[config.mk]
export PLATFORM = asap7
export DESIGN_NAME = load_use_scoreboard
export DESIGN_NICKNAME = d
export VERILOG_FILES = /design/src/rtl/hazard_pkg.sv /design/src/rtl/load_use_scoreboard_sb_slot.sv /design/src/rtl/load_use_scoreboard.sv
export SDC_FILE = /design/constraint.sdc
export NUM_CORES = 1
export LEC_CHECK = 0
export ABC_CLOCK_PERIOD_IN_PS = 720
export BUFFER_PORTS_ARGS = -buffer_cell BUFx4_ASAP7_75t_R
export CAP_MARGIN = 40
export CORE_ASPECT_RATIO = 0.6
export CORE_MARGIN = 1.5
export CORE_UTILIZATION = 50
export CORNER = WC
export CTS_CLUSTER_DIAMETER = 30
export DETAILED_ROUTE_END_ITERATION = 8
export PLACE_DENSITY = 0.72
export SKIP_LAST_GASP = 1
export SYNTH_ARGS = -nofsm -noshare
export SYNTH_HDL_FRONTEND = slang
export SYNTH_HIERARCHICAL = 1
export SYNTH_MINIMUM_KEEP_SIZE = 0
export SYNTH_SLANG_ARGS = --single-unit
[constraint.sdc]
# times in ps, capacitances in fF
create_clock -name clk_i -period 720 [get_ports clk_i]
set_input_delay 108 -clock clk_i [delete_from_list [all_inputs] [get_ports clk_i]]
set_output_delay 108 -clock clk_i [all_outputs]
set_load 0.5 [all_outputs]
[src/rtl/hazard_pkg.sv]
// Shared definitions for the load-use hazard unit.
//   REG_AW_DEF   default register address width
//   sb_entry_t   layout of one pending-load slot (valid, rd, cnt) in the default configuration
//   reg_is_zero  true when a register address is x0 (address zero-extended to 32 bits)
package hazard_pkg;

  localparam int REG_AW_DEF = 5;
  localparam int CNT_W_DEF  = 1;

  typedef struct packed {
    logic                  valid;
    logic [REG_AW_DEF-1:0] rd;
    logic [CNT_W_DEF-1:0]  cnt;
  } sb_entry_t;

  function automatic logic reg_is_zero(input logic [31:0] regAddr);
    return (regAddr == 32'd0);
  endfunction

endpackage

[src/rtl/load_use_scoreboard_sb_slot.sv]
// One pending-load slot: holds valid/rd/cnt, counts down toward forwardability
// and compares its destination against both ID source operands.
// Ports:
//   clk_i, rst_i        clock, synchronous active-high reset
//   freeze_i            hold the countdown
//   alloc_i, allocRd_i  claim this slot for a load to allocRd_i (slot must be invalid)
//   rs1_i, rs2_i        ID source addresses to compare
//   valid_o             slot holds a pending load
//   hit1_o, hit2_o      slot is valid and rd equals rs1_i / rs2_i
module sb_slot
  import hazard_pkg::*;
#(
  parameter int REG_AW   = REG_AW_DEF,
  parameter int LOAD_LAT = 1
) (
  input  logic              clk_i,
  input  logic              rst_i,
  input  logic              freeze_i,
  input  logic              alloc_i,
  input  logic [REG_AW-1:0] allocRd_i,
  input  logic [REG_AW-1:0] rs1_i,
  input  logic [REG_AW-1:0] rs2_i,
  output logic              valid_o,
  output logic              hit1_o,
  output logic              hit2_o
);

  localparam int CNT_W = $clog2(LOAD_LAT + 1);

  logic              validReg;
  logic [REG_AW-1:0] rdReg;
  logic [CNT_W-1:0]  cntReg;

  always_ff @(posedge clk_i) begin
    if (rst_i) begin
      validReg <= 1'b0;
      rdReg    <= '0;
      cntReg   <= '0;
    end else if (!freeze_i) begin
      if (alloc_i) begin
        validReg <= 1'b1;
        rdReg    <= allocRd_i;
        cntReg   <= CNT_W'(LOAD_LAT);
      end else if (validReg) begin
        cntReg <= cntReg - 1'b1;
        // Reaching zero on this edge means the data is forwardable next cycle.
        if (cntReg == CNT_W'(1)) begin
          validReg <= 1'b0;
        end
      end
    end
  end

  assign valid_o = validReg;
  assign hit1_o  = validReg && (rdReg == rs1_i);
  assign hit2_o  = validReg && (rdReg == rs2_i);

endmodule

[src/rtl/load_use_scoreboard.sv]
// Load-use hazard unit for the ID stage. Tracks in-flight loads in NUM_ENTRIES
// slots and stalls IF/ID (with a bubble into ID/EX) while an ID source operand
// matches a pending load, or while a load sits in ID and the table is full.
// Ports:
//   clk_i, rst_i                 clock, synchronous active-high reset
//   MemRead_i, RD_i              ID instruction is a load, and its destination
//   RS1_i/RS2_i, RS1Used_i/RS2Used_i  ID sources and whether they are read
//   flush_i                      ID instruction squashed, never allocates
//   freeze_i                     pipeline freeze: countdown and perf counter hold
//   noOpSignal_o, stallSignal_o  bubble / hold IF/ID (combinational hazard)
//   PCWriteSignal_o              PC update enable (inverse of the hazard)
//   full_o                       every slot valid
//   stallCount_o                 saturating count of stalled, unfrozen cycles
module load_use_scoreboard
  import hazard_pkg::*;
#(
  parameter int REG_AW      = REG_AW_DEF,
  parameter int NUM_ENTRIES = 4,
  parameter int LOAD_LAT    = 1,
  parameter int ZERO_EXEMPT = 1,
  parameter int PERF_W      = 32
) (
  input  logic              clk_i,
  input  logic              rst_i,
  input  logic              MemRead_i,
  input  logic [REG_AW-1:0] RD_i,
  input  logic [REG_AW-1:0] RS1_i,
  input  logic [REG_AW-1:0] RS2_i,
  input  logic              RS1Used_i,
  input  logic              RS2Used_i,
  input  logic              flush_i,
  input  logic              freeze_i,
  output logic              noOpSignal_o,
  output logic              stallSignal_o,
  output logic              PCWriteSignal_o,
  output logic              full_o,
  output logic [PERF_W-1:0] stallCount_o
);

  logic [NUM_ENTRIES-1:0] slotValid;
  logic [NUM_ENTRIES-1:0] hit1;
  logic [NUM_ENTRIES-1:0] hit2;
  logic [NUM_ENTRIES-1:0] grant;
  logic                   rs1Zero;
  logic                   rs2Zero;
  logic                   rdZero;
  logic                   match1;
  logic                   match2;
  logic                   hz;
  logic                   allocEn;
  logic [PERF_W-1:0]      stallCountReg;

  // x0 is hard-wired, so it never needs tracking when exemption is on.
  assign rs1Zero = (ZERO_EXEMPT != 0) && reg_is_zero(32'(RS1_i));
  assign rs2Zero = (ZERO_EXEMPT != 0) && reg_is_zero(32'(RS2_i));
  assign rdZero  = (ZERO_EXEMPT != 0) && reg_is_zero(32'(RD_i));

  assign full_o = &slotValid;
  assign match1 = RS1Used_i && !rs1Zero && (|hit1);
  assign match2 = RS2Used_i && !rs2Zero && (|hit2);
  assign hz     = match1 | match2 | (full_o & MemRead_i);

  assign noOpSignal_o    = hz;
  assign stallSignal_o   = hz;
  assign PCWriteSignal_o = !hz;

  // A load that is stalled stays in ID and allocates later; only a load
  // actually leaving ID claims a slot.
  assign allocEn = MemRead_i && !hz && !flush_i && !freeze_i && !rdZero;

  // Lowest invalid slot: isolate the lowest zero bit of slotValid.
  assign grant = ~slotValid & (slotValid + NUM_ENTRIES'(1));

  generate
    for (genvar gi = 0; gi < NUM_ENTRIES; gi++) begin : gSlot
      sb_slot #(
        .REG_AW  (REG_AW),
        .LOAD_LAT(LOAD_LAT)
      ) uSlot (
        .clk_i    (clk_i),
        .rst_i    (rst_i),
        .freeze_i (freeze_i),
        .alloc_i  (allocEn & grant[gi]),
        .allocRd_i(RD_i),
        .rs1_i    (RS1_i),
        .rs2_i    (RS2_i),
        .valid_o  (slotValid[gi]),
        .hit1_o   (hit1[gi]),
        .hit2_o   (hit2[gi])
      );
    end
  endgenerate

  always_ff @(posedge clk_i) begin
    if (rst_i) begin
      stallCountReg <= '0;
    end else if (hz && !freeze_i && (stallCountReg != {PERF_W{1'b1}})) begin
      stallCountReg <= stallCountReg + 1'b1;
    end
  end

  assign stallCount_o = stallCountReg;

endmodule

# Yosys cells after proc, flatten, opt, wreduce, memory -nomap -nowiden
# Cells that the tools add are included.
[word_totals]
reg_bits = 60
in_bits = 22
wordCells = 100
[classes]
addsub = 6
n_eq_ne = 9
n_mux = 20
n_bitwise = 10
reduce_logical = 42
[op_table]
columns = ["cell", "count"]
rows = [
  ["5-bit == test", 8],
  ["32-bit by 1-bit adder with 32-bit output, second input constant", 1],
  ["32-bit != test, second input constant", 1],
  ["1-bit 2-to-1 mux", 20],
  ["1-bit logical AND", 18],
  ["2-bit AND reduction", 8],
  ["5-bit zero test", 3],
  ["2-bit nonzero test", 4],
  ["4-bit OR reduction", 2],
  ["1-bit zero test", 6],
  ["1-bit bitwise AND", 5],
  ["4-bit by 1-bit adder with 4-bit output, second input constant", 1],
  ["4-bit bitwise AND", 1],
  ["4-bit inverter", 1],
  ["4-bit AND reduction", 1],
  ["1-bit subtractor, second input constant", 4],
  ["1-bit OR", 2],
  ["1-bit inverter", 1],
]

# Depth between registers and ports, before layout
# Gate-level depths: netlist of run 1.
[logic_depth]
word_depth = 14
depth_mapped = 12

# By module
# The synthesis of run 1 kept the hierarchy.
[by_module_without_submodules]
columns = ["module", "instances", "cells_per_inst", "area_each_um2", "seq_area_each_um2"]
rows = [
  ["sb_slot", 4, 54, 7.013, 2.041],
  ["load_use_scoreboard", 1, 223, 26.740, 9.331],
]

# Worst setup path before layout of run 1
# Ideal clock, no wire load.
[synth_timing]
path_kind = "input -> register"
from = "input port RS1_i[3]"
to = "register gSlot[3].uSlot.rdReg[0]"
arrival_time_ps = 640.8
t_required_ps = 712.1
setup_slack_ps = 71.3
stages = 12
path_buffers = 1
cell_sequence = "XOR2x2 -> AND4x1 -> AND3x2 -> OR4x1 -> AO33x2 -> NOR2x1 -> AND5x1 -> AND5x1 -> INVx2 -> OR3x1 -> OA211x2 -> BUFx6f"
[synth_between]
elab_chain_len = 13
[synth_lines]
columns = ["item", "line_no", "text"]
rows = [
  ["start: declaration", "load_use_scoreboard.sv:27", "input logic [REG_AW-1:0] RS1_i,"],
  ["5-bit == test", "load_use_scoreboard_sb_slot.sv:55", "assign hit1_o = validReg && (rdReg == rs1_i);"],
  ["1-bit logical AND", "load_use_scoreboard_sb_slot.sv:55", ""],
  ["named net hit1[1]", "load_use_scoreboard.sv:41", "logic [NUM_ENTRIES-1:0] hit1;"],
  ["4-bit OR reduction", "load_use_scoreboard.sv:59", "assign match1 = RS1Used_i && !rs1Zero && (|hit1);"],
  ["1-bit logical AND", "load_use_scoreboard.sv:59", ""],
  ["1-bit OR (2 in series)", "load_use_scoreboard.sv:61", "assign hz = match1 | match2 | (full_o & MemRead_i);"],
  ["1-bit zero test", "--", ""],
  ["named net PCWriteSignal_o", "load_use_scoreboard.sv:35", "output logic PCWriteSignal_o,"],
  ["1-bit logical AND (4 in series)", "load_use_scoreboard.sv:69", "assign allocEn = MemRead_i && !hz && !flush_i && !freeze_i && !rdZero;"],
  ["1-bit bitwise AND", "load_use_scoreboard.sv:83", ".alloc_i (allocEn & grant[gi]),"],
  ["2-bit AND reduction (no line)", "--", ""],
  ["end signal: assignment", "load_use_scoreboard_sb_slot.sv:42", "rdReg <= allocRd_i;"],
  ["end: declaration", "load_use_scoreboard_sb_slot.sv:31", "logic [REG_AW-1:0] rdReg;"],
]
# The timed path passes the listed nets, and every way through them passes these cells.
# A chain may end at the register's enable or synchronous reset.

# Final worst setup path of run 1
[layout_timing]
from = "register gSlot[1].uSlot.rdReg[4]"
to = "register gSlot[3].uSlot.rdReg[0]"
[layout_between]
elab_chain_len = 13
[layout_lines]
columns = ["item", "line_no"]
rows = [
  ["start: declaration", "load_use_scoreboard_sb_slot.sv:31"],
  ["start signal: assignment", "load_use_scoreboard_sb_slot.sv:42"],
  ["5-bit == test", "load_use_scoreboard_sb_slot.sv:55"],
  ["1-bit logical AND", "load_use_scoreboard_sb_slot.sv:55"],
  ["named net hit1[1]", "load_use_scoreboard.sv:41"],
  ["4-bit OR reduction", "load_use_scoreboard.sv:59"],
  ["1-bit logical AND", "load_use_scoreboard.sv:59"],
  ["1-bit OR (2 in series)", "load_use_scoreboard.sv:61"],
  ["1-bit zero test", "load_use_scoreboard.sv:69"],
  ["1-bit logical AND (4 in series)", "load_use_scoreboard.sv:69"],
  ["1-bit bitwise AND", "load_use_scoreboard.sv:83"],
  ["2-bit AND reduction (no line)", "--"],
]
# The timed path passes the listed nets, and every way through them passes these cells.

==> results.py, run 1 <==
metrics = {
    "final_layout": {
        "area.growth.synth_to_final_pct": 9.738,
        "fin_nets": 492,
        "drive_gt1_share_pct": 41.14,
        "layout.cells.most_common": "INVx1",
        "num_antenna_cells": 0,
        "mostFrequentLayoutCells": "INVx1 (79), BUFx4 (66), DFFHQNx1 (60), OA211x2 (37), OR3x1 (32)",
        "finish.utilization_pct": 56.88,
    },
    "synth": {
        "seq_area_frac_synth_pct": 31.93,
        "post_synth_inst_count": 439,
        "ys_types": 36,
        "postSynthRegisterBits": 60,
        "synth_top_flop_cell": "DFFHQNx1",
        "synth.yosys.warnings": 36,
        "postSynthNetCount": 461,
        "syn_avg_cell_area_sq_um": 0.1248,
        "synthesis.area_sq_um": 54.79,
        "asyncSetResetFlopFracSynth_pct": 0,
    },
    "timing": {
        "fin_tns_setup_ps": 0,
        "period_minus_slack_ps": 663.8,
        "finalHoldViolCount": 0,
        "worst_clock_skew_ps": 6.373,
        "finalCritPeriodShare_pct": 92.19,
        "max_slew_margin_pct": 16.25,
        "fmax_ghz": 1.507,
        "drv_slew": 0,
        "rsz0062_at_grt": "no",
        "timing.final.setup_violations": 0,
        "tightest_slew_ps": 268.0,
    },
    "power": {
        "worst_ir_drop_on_vdd_v": 0.001236,
        "sequential_power_share_pct": 45.6,
        "power_switching_uw": 35.00,
        "p_total_uw": 172.2,
        "internal_power_uw": 136.4,
        "power_leakage_uw": 0.8579,
        "clkPwrFrac_pct": 46.7,
        "combinationalPowerShare_pct": 7.6,
        "swShare_pct": 20.32,
        "power_density_nw_per_um2": 2865,
    },
    "setup_path": {
        "endpoint": "gSlot[3].uSlot/rdReg[0]",
        "critical_path.startpoint_type": "flop",
        "regToRegStartpoint": "gSlot[1].uSlot/rdReg[4]",
        "crit-reg2reg-capture": "gSlot[3].uSlot/rdReg[0]",
        "setup_crit_path_kind": "flop to flop",
        "worst-endpoint-arrival_ps": 745,
        "worstSetupStartpoint": "gSlot[1].uSlot/rdReg[4]",
        "regToRegSetupSlack_ps": 56,
        "timing.critical_path.to_type": "flop",
        "critPathMaxFanout": 5,
        "cp_data_required_time_ps": 802,
        "worst_r2r_path_depth": 11,
    },
    "global_route": {
        "globalRouteOverflowTotal": 0,
        "globalRouteTotalUtil_pct": 8.033,
        "grt_max_degree": 34,
        "vias_in_the_first_global_route": 3664,
        "grt_first_pass_wirelength_um": 1855,
    },
    "placed_design": {
        "port-buffer-count": 57,
        "globalplace.congestion": 0.6128,
        "hpwlAfterDp_um": 907.5,
    },
    "clock_network": {
        "clk_pin_slew_ps": 32,
        "cts_setup_buffers": 0,
        "cts.sink_count": 60,
        "max-clock-path-buffers": 2,
        "tritoncts": "built",
        "post_cts_hold_buffer_count": 0,
        "clock-root-buffer": "BUFx4",
        "cts-htree-levels": 3,
        "clkLatencyLatePin_ps": 89,
        "post_cts_resize_count": 0,
        "cts-buffers-inserted": 9,
    },
    "floorplan": {
        "die-area_sq_um": 183.4,
        "initial_core_util_pct": 51.83,
        "rows": 29,
        "core-area_sq_um": 105.7,
        "die_x_um": 16.51,
        "design.portCount": 58,
        "die-height_um": 11.11,
    },
    "route": {
        "post_route_ant_nets": 0,
        "drt_iter0_drc": 107,
        "post_drt_wl_per_cell_um": 2.231,
        "first_pass_iters": 4,
        "via_count": 4091,
        "totalWireLength_um": 1187,
        "detail_route.drc_violations": 0,
        "route.detailed.vias_per_inst": 7.690,
    },
    "worst_hold_path": {
        "hold_class": "input port to flop",
    },
    "status": {
        "status": "finished, final reports clean",
    },
    "job": {
        "timing.max_cap.violations": 0,
    },
}
==> cell families after synthesis <==
group,Yosys count,share of synthesized area [%]
flops,60,31.93
xor+xnor,32,9.580
simple gates,129,22.70
buf+inv,125,15.70
compound gates,93,20.09
==> cell type report <==
cell class	count	area, sq um
Clock buffer	15	2.435
Fill cell	552	45.58
Inverter	87	3.922
Multi-Input combinational cell	254	28.69
Sequential cell	60	17.50
Tap cell	58	1.691
Timing Repair Buffer	58	5.890
==> Yosys cell counts, types with 2 or more instances <==
library cell   n  area [sq um]
AND2x2        10        0.8748
AND3x1        15         1.312
AND3x2         4        0.4082
AND4x1         7        0.7144
AND5x1         4        0.4666
AO21x1        17         1.487
AO222x2        4        0.6998
AOI211x1       6         1.050
BUFx2         11        0.8019
BUFx6f        26         3.791
DFFHQNx1      60         17.50
INVx1         79         3.455
INVx2          8        0.4666
NAND2x1        6        0.5249
NOR2x1        16         1.400
NOR3x1         2        0.3208
OA211x2       37         4.316
OA21x2        19         1.939
OAI21x1        2        0.2333
OAI22x1        4        0.5832
OR2x2          2        0.1750
OR3x1         32         2.799
OR4x1         15         1.531
OR4x2          8        0.9331
OR5x1          4        0.4666
OR5x2          3        0.3937
XNOR2x1        4        0.6998
XNOR2x2        8         1.283
XOR2x1         4        0.6998
XOR2x2        16         2.566
==> state kept, by name, indices dropped and copies added (netlist names) <==
name                 count
gSlot.uSlot/valid_o      4
stallCount_o            32
gSlot.uSlot/rdReg       20
gSlot.uSlot/cntReg       4
==> metal layers <==
metal	wire length, um	share of wire [%]	track usage (%)	vias up
M2	493	42	20.92	2181
M4	163	14	3.331	59
M3	476	40	12.85	302
M6	0	0	0	0
M1	-	-	-	1549
M7	0	0	0	-
M5	53	4.5	2.480	0
==> through the flow <==
stage	hold WS [ps]	cell area (sq um)	setup slack (ps)	cells
floorplan	86.18	54.79	71.25	439
global placement	89.92	57.69	27.06	517
detailed placement	91.15	57.69	16.79	517
CTS	59.15	60.13	59.24	532
global route	58.14	60.13	33.87	532
finish	61.99	60.13	56.22	532
==> power groups by stage <==
| stage | Combinational (uW) | Sequential, uW | Clock, uW |
|---|---|---|---|
| 2_1_floorplan | 8.06 | 81.5 | 0 |
| 3_3_place_gp | 12.9 | 81.6 | 0 |
| 3_5_place_dp | 13.0 | 81.6 | 0 |
| 4_1_cts | 13.0 | 78.6 | 81.2 |
| 5_1_grt | 13.6 | 78.5 | 83.9 |
| 6_report | 13.2 | 78.6 | 80.5 |
==> worst min-delay path by stage <==
| stage | from | cells past startpoint | to | slack [ps] |
|---|---|---|---|---|
| after detailed placement | stallCount_o[11] | 1 | stallCount_o[11] | 91 |
| after global routing | rst_i | 2 | stallCount_o[31] | 58 |
| final | rst_i | 2 | stallCount_o[31] | 62 |
| after floorplan | stallCount_o[11] | 1 | stallCount_o[11] | 86 |
| after CTS | rst_i | 2 | stallCount_o[31] | 59 |
| after global placement | stallCount_o[11] | 1 | stallCount_o[11] | 90 |
==> critical path: stages, from the launching register on <==
cell and delay [ps]:
DFFHQNx1 108, XOR2x2 56, AND4x1 24, AND3x2 25, OR4x1 59, AO33x2 69, NOR2x1 28, AND5x1 75
AND5x1 82, INVx2 28, OR3x1 46, OA211x2 53
(Power assumes the default switching activity.)
==> inputs of run 2 (changes only) <==
Settings changed: ABC_AREA set to 1, CELL_PAD_IN_SITES_DETAIL_PLACEMENT set to 0, CELL_PAD_IN_SITES_GLOBAL_PLACEMENT set to 1, CORE_UTILIZATION 50 to 47, PLACE_DENSITY 0.72 to unset, PLACE_DENSITY_LB_ADDON set to 0.1.
==> results.py, run 2 <==
metrics = {
    "status": {
        "status": "finished, final reports clean",
    },
    "final_layout": {
        "multi_input_area_sq_um": 43.38,
        "area.growth.synth_to_final_pct": 13.22,
        "fin_nets": 605,
        "num_antenna_cells": 0,
        "mostFrequentLayoutCells": "NAND2x1 (83), BUFx4 (66), AOI21x1 (62), XOR2x2 (61), DFFHQNx1 (60)",
        "finish.cell_count_without_fillers": 654,
        "fillers": 721,
        "drive_gt1_share_pct": 32.99,
        "register_cell_area_after_layout_sq_um": 17.50,
        "layout.cells.most_common": "NAND2x1",
        "largest_register_ffs": 32,
    },
    "placed_design": {
        "globalplace.congestion": 0.5963,
        "post-place-cells": 638,
        "port-buffer-count": 57,
        "hpwlAfterDp_um": 1135,
    },
    "synth": {
        "synth-compound-area-share_pct": 20.55,
        "syn_avg_cell_area_sq_um": 0.1236,
        "yosysMostFrequentCell": "NAND2x1",
        "synth.top_cell.area_share_pct": 26.71,
        "synth.yosys.warnings": 36,
        "post_synthesis_share_of_cell_area_spent_on_xor_and_xnor_gates_pct": 14.94,
        "post_synth_inst_count": 530,
        "postSynthNetCount": 552,
        "synth.top_cells.by_area": "DFFHQNx1 (27%), XOR2x2 (15%), NAND2x1 (11%)",
        "synth_common_cells": "NAND2x1 (83), AOI21x1 (62), XOR2x2 (61), DFFHQNx1 (60), INVx1 (54)",
        "combinational_family_with_the_most_area_after_synthesis": "simple AND/OR/NAND/NOR gates",
        "seq_area_frac_synth_pct": 26.71,
        "cell_accounting_for_the_most_synthesized_area": "DFFHQNx1",
        "synth_simple_gate_area_share_pct": 30.74,
        "synth_top_flop_cell": "DFFHQNx1",
        "postSynthRegisterBits": 60,
        "ys_types": 26,
        "asyncSetResetFlopFracSynth_pct": 0,
        "synthesis.area_sq_um": 65.49,
        "post_synth_fa_ha_maj_area_fraction_pct": 0,
    },
    "clock_network": {
        "cts.sink_count": 60,
        "clkLatencyLatePin_ps": 92,
        "post_cts_hold_buffer_count": 0,
        "clock-root-buffer": "BUFx4",
        "clk_pin_slew_ps": 35,
        "tritoncts": "built",
        "cts-buffers-inserted": 9,
        "max-clock-path-buffers": 2,
        "cts-htree-levels": 3,
        "cts_setup_buffers": 0,
        "post_cts_resize_count": 0,
    },
    "route": {
        "post_drt_wl_per_cell_um": 2.185,
        "totalWireLength_um": 1429,
        "drt_iter0_drc": 96,
        "detail_route.drc_violations": 0,
        "first_pass_iters": 4,
        "post_route_ant_nets": 0,
        "route.detailed.vias_per_inst": 6.920,
        "via_count": 4526,
    },
    "floorplan": {
        "initial_core_util_pct": 48.44,
        "die-height_um": 12.14,
        "core-area_sq_um": 135.2,
        "design.portCount": 58,
        "rows": 33,
        "die-area_sq_um": 221.5,
        "die_x_um": 18.24,
    },
    "setup_path": {
        "cp_data_required_time_ps": 612,
        "setup_crit_path_kind": "flop to output pin",
        "worst-endpoint-arrival_ps": 520,
        "critPathMaxFanout": 3,
        "timing.critical_path.to_type": "output pin",
        "critical_path.startpoint_type": "flop",
    },
    "timing": {
        "finalHoldWorstSlack_ps": 68.38,
        "fmax_ghz": 1.593,
        "finalCritPeriodShare_pct": 87.21,
        "period_minus_slack_ps": 627.9,
        "tightest_slew_ps": 218.8,
        "finalHoldViolCount": 0,
        "timing.final.setup_violations": 0,
        "fin_tns_setup_ps": 0,
        "worst_clock_skew_ps": 7.026,
        "rsz0062_at_grt": "no",
        "max_slew_margin_pct": 31.62,
        "drv_slew": 0,
    },
    "global_route": {
        "grt_max_degree": 34,
        "vias_in_the_first_global_route": 4041,
        "grt_first_pass_wirelength_um": 2207,
        "globalRouteTotalUtil_pct": 7.950,
        "globalRouteOverflowTotal": 0,
    },
    "job": {
        "timing.max_cap.violations": 0,
    },
    "worst_hold_path": {
        "hold_class": "input port to flop",
    },
    "power": {
        "p_total_uw": 170.8,
        "power_leakage_uw": 0.9973,
        "worst_ir_drop_on_vdd_v": 0.001034,
        "power_density_nw_per_um2": 2303,
    },
}
==> run 2: cell count changes after synthesis, moves of 31 or more <==
cell | previous run | this run
AOI21x1 | 1 | 62
NAND2x1 | 6 | 83
OR3x1 | 32 | 1
OA211x2 | 37 | 0
NOR2x1 | 16 | 53
XOR2x2 | 16 | 61
==> run 2: logic make-up (layout without fill, tap and decap cells) <==
logic type	count (synthesis)	count (layout)
buffers and inverters	81	139
AOI/OAI and AO/OA	126	126
and+or+nand+nor	202	202
xor gates and xnor gates	61	61
DFF	60	60
==> run 2: stage by stage <==
step | util [%] | instance area, sq um | setup slack, ps
final | 54.85 | 74.15 | 92.07
after global routing | 54.85 | 74.15 | 66.37
after floorplan | - | 65.49 | 201.3
after detailed placement | 53.21 | 71.94 | 58.85
after CTS | 54.85 | 74.15 | 91.37
after global placement | 53.21 | 71.94 | 67.66
==> run 2: worst paths after layout <==
kind                                                 to                    start  cells after the start  slack [ps]
worst min register to register         stallCount_o[31]         stallCount_o[31]                      1          91
worst min-delay path            gSlot[1].uSlot/rdReg[3]                  RD_i[3]                      2          68
worst max-delay path                    PCWriteSignal_o  gSlot[2].uSlot/rdReg[4]                     10          92
worst max register to register          stallCount_o[0]  gSlot[2].uSlot/rdReg[4]                     10         102
==> run 2: critical path: stages (launching register included) <==
cell and delay, ps:
DFFHQNx1 111, XOR2x2 64, NAND2x1 19, NOR3x1 23
NOR2x1 19, AO21x1 38, AOI21x1 30, INVx1 31
NAND2x1 35, INVx1 17, BUFx4 40
==> run 2: final cells by class <==
type / count / area share (%)
Clock buffer: 13 / 2.615
Timing Repair Buffer: 59 / 8.101
Clock inverter: 3 / 0.3736
Multi-Input combinational cell: 389 / 58.49
Sequential cell: 60 / 23.59
Tap cell: 66 / 2.595
Inverter: 64 / 4.227
==> run 2: per-layer routing <==
metal | track usage [%] | routed length (um) | part of all wire [%]
M2 | 23.47 | 742 | 52
M4 | 2.335 | 113 | 7.9
M7 | 0 | 0 | 0
M5 | 1.628 | 37 | 2.6
M6 | 0 | 0 | 0
M3 | 11.82 | 537 | 38
==> run 2: power breakdown <==
part / leakage, uW / switching [uW] / internal (uW)
Clock: 0.0411 / 31.7 / 43.3
Combinational: 0.805 / 8.60 / 7.75
Sequential: 0.151 / 0.549 / 77.9
Total: 0.997 / 40.9 / 129
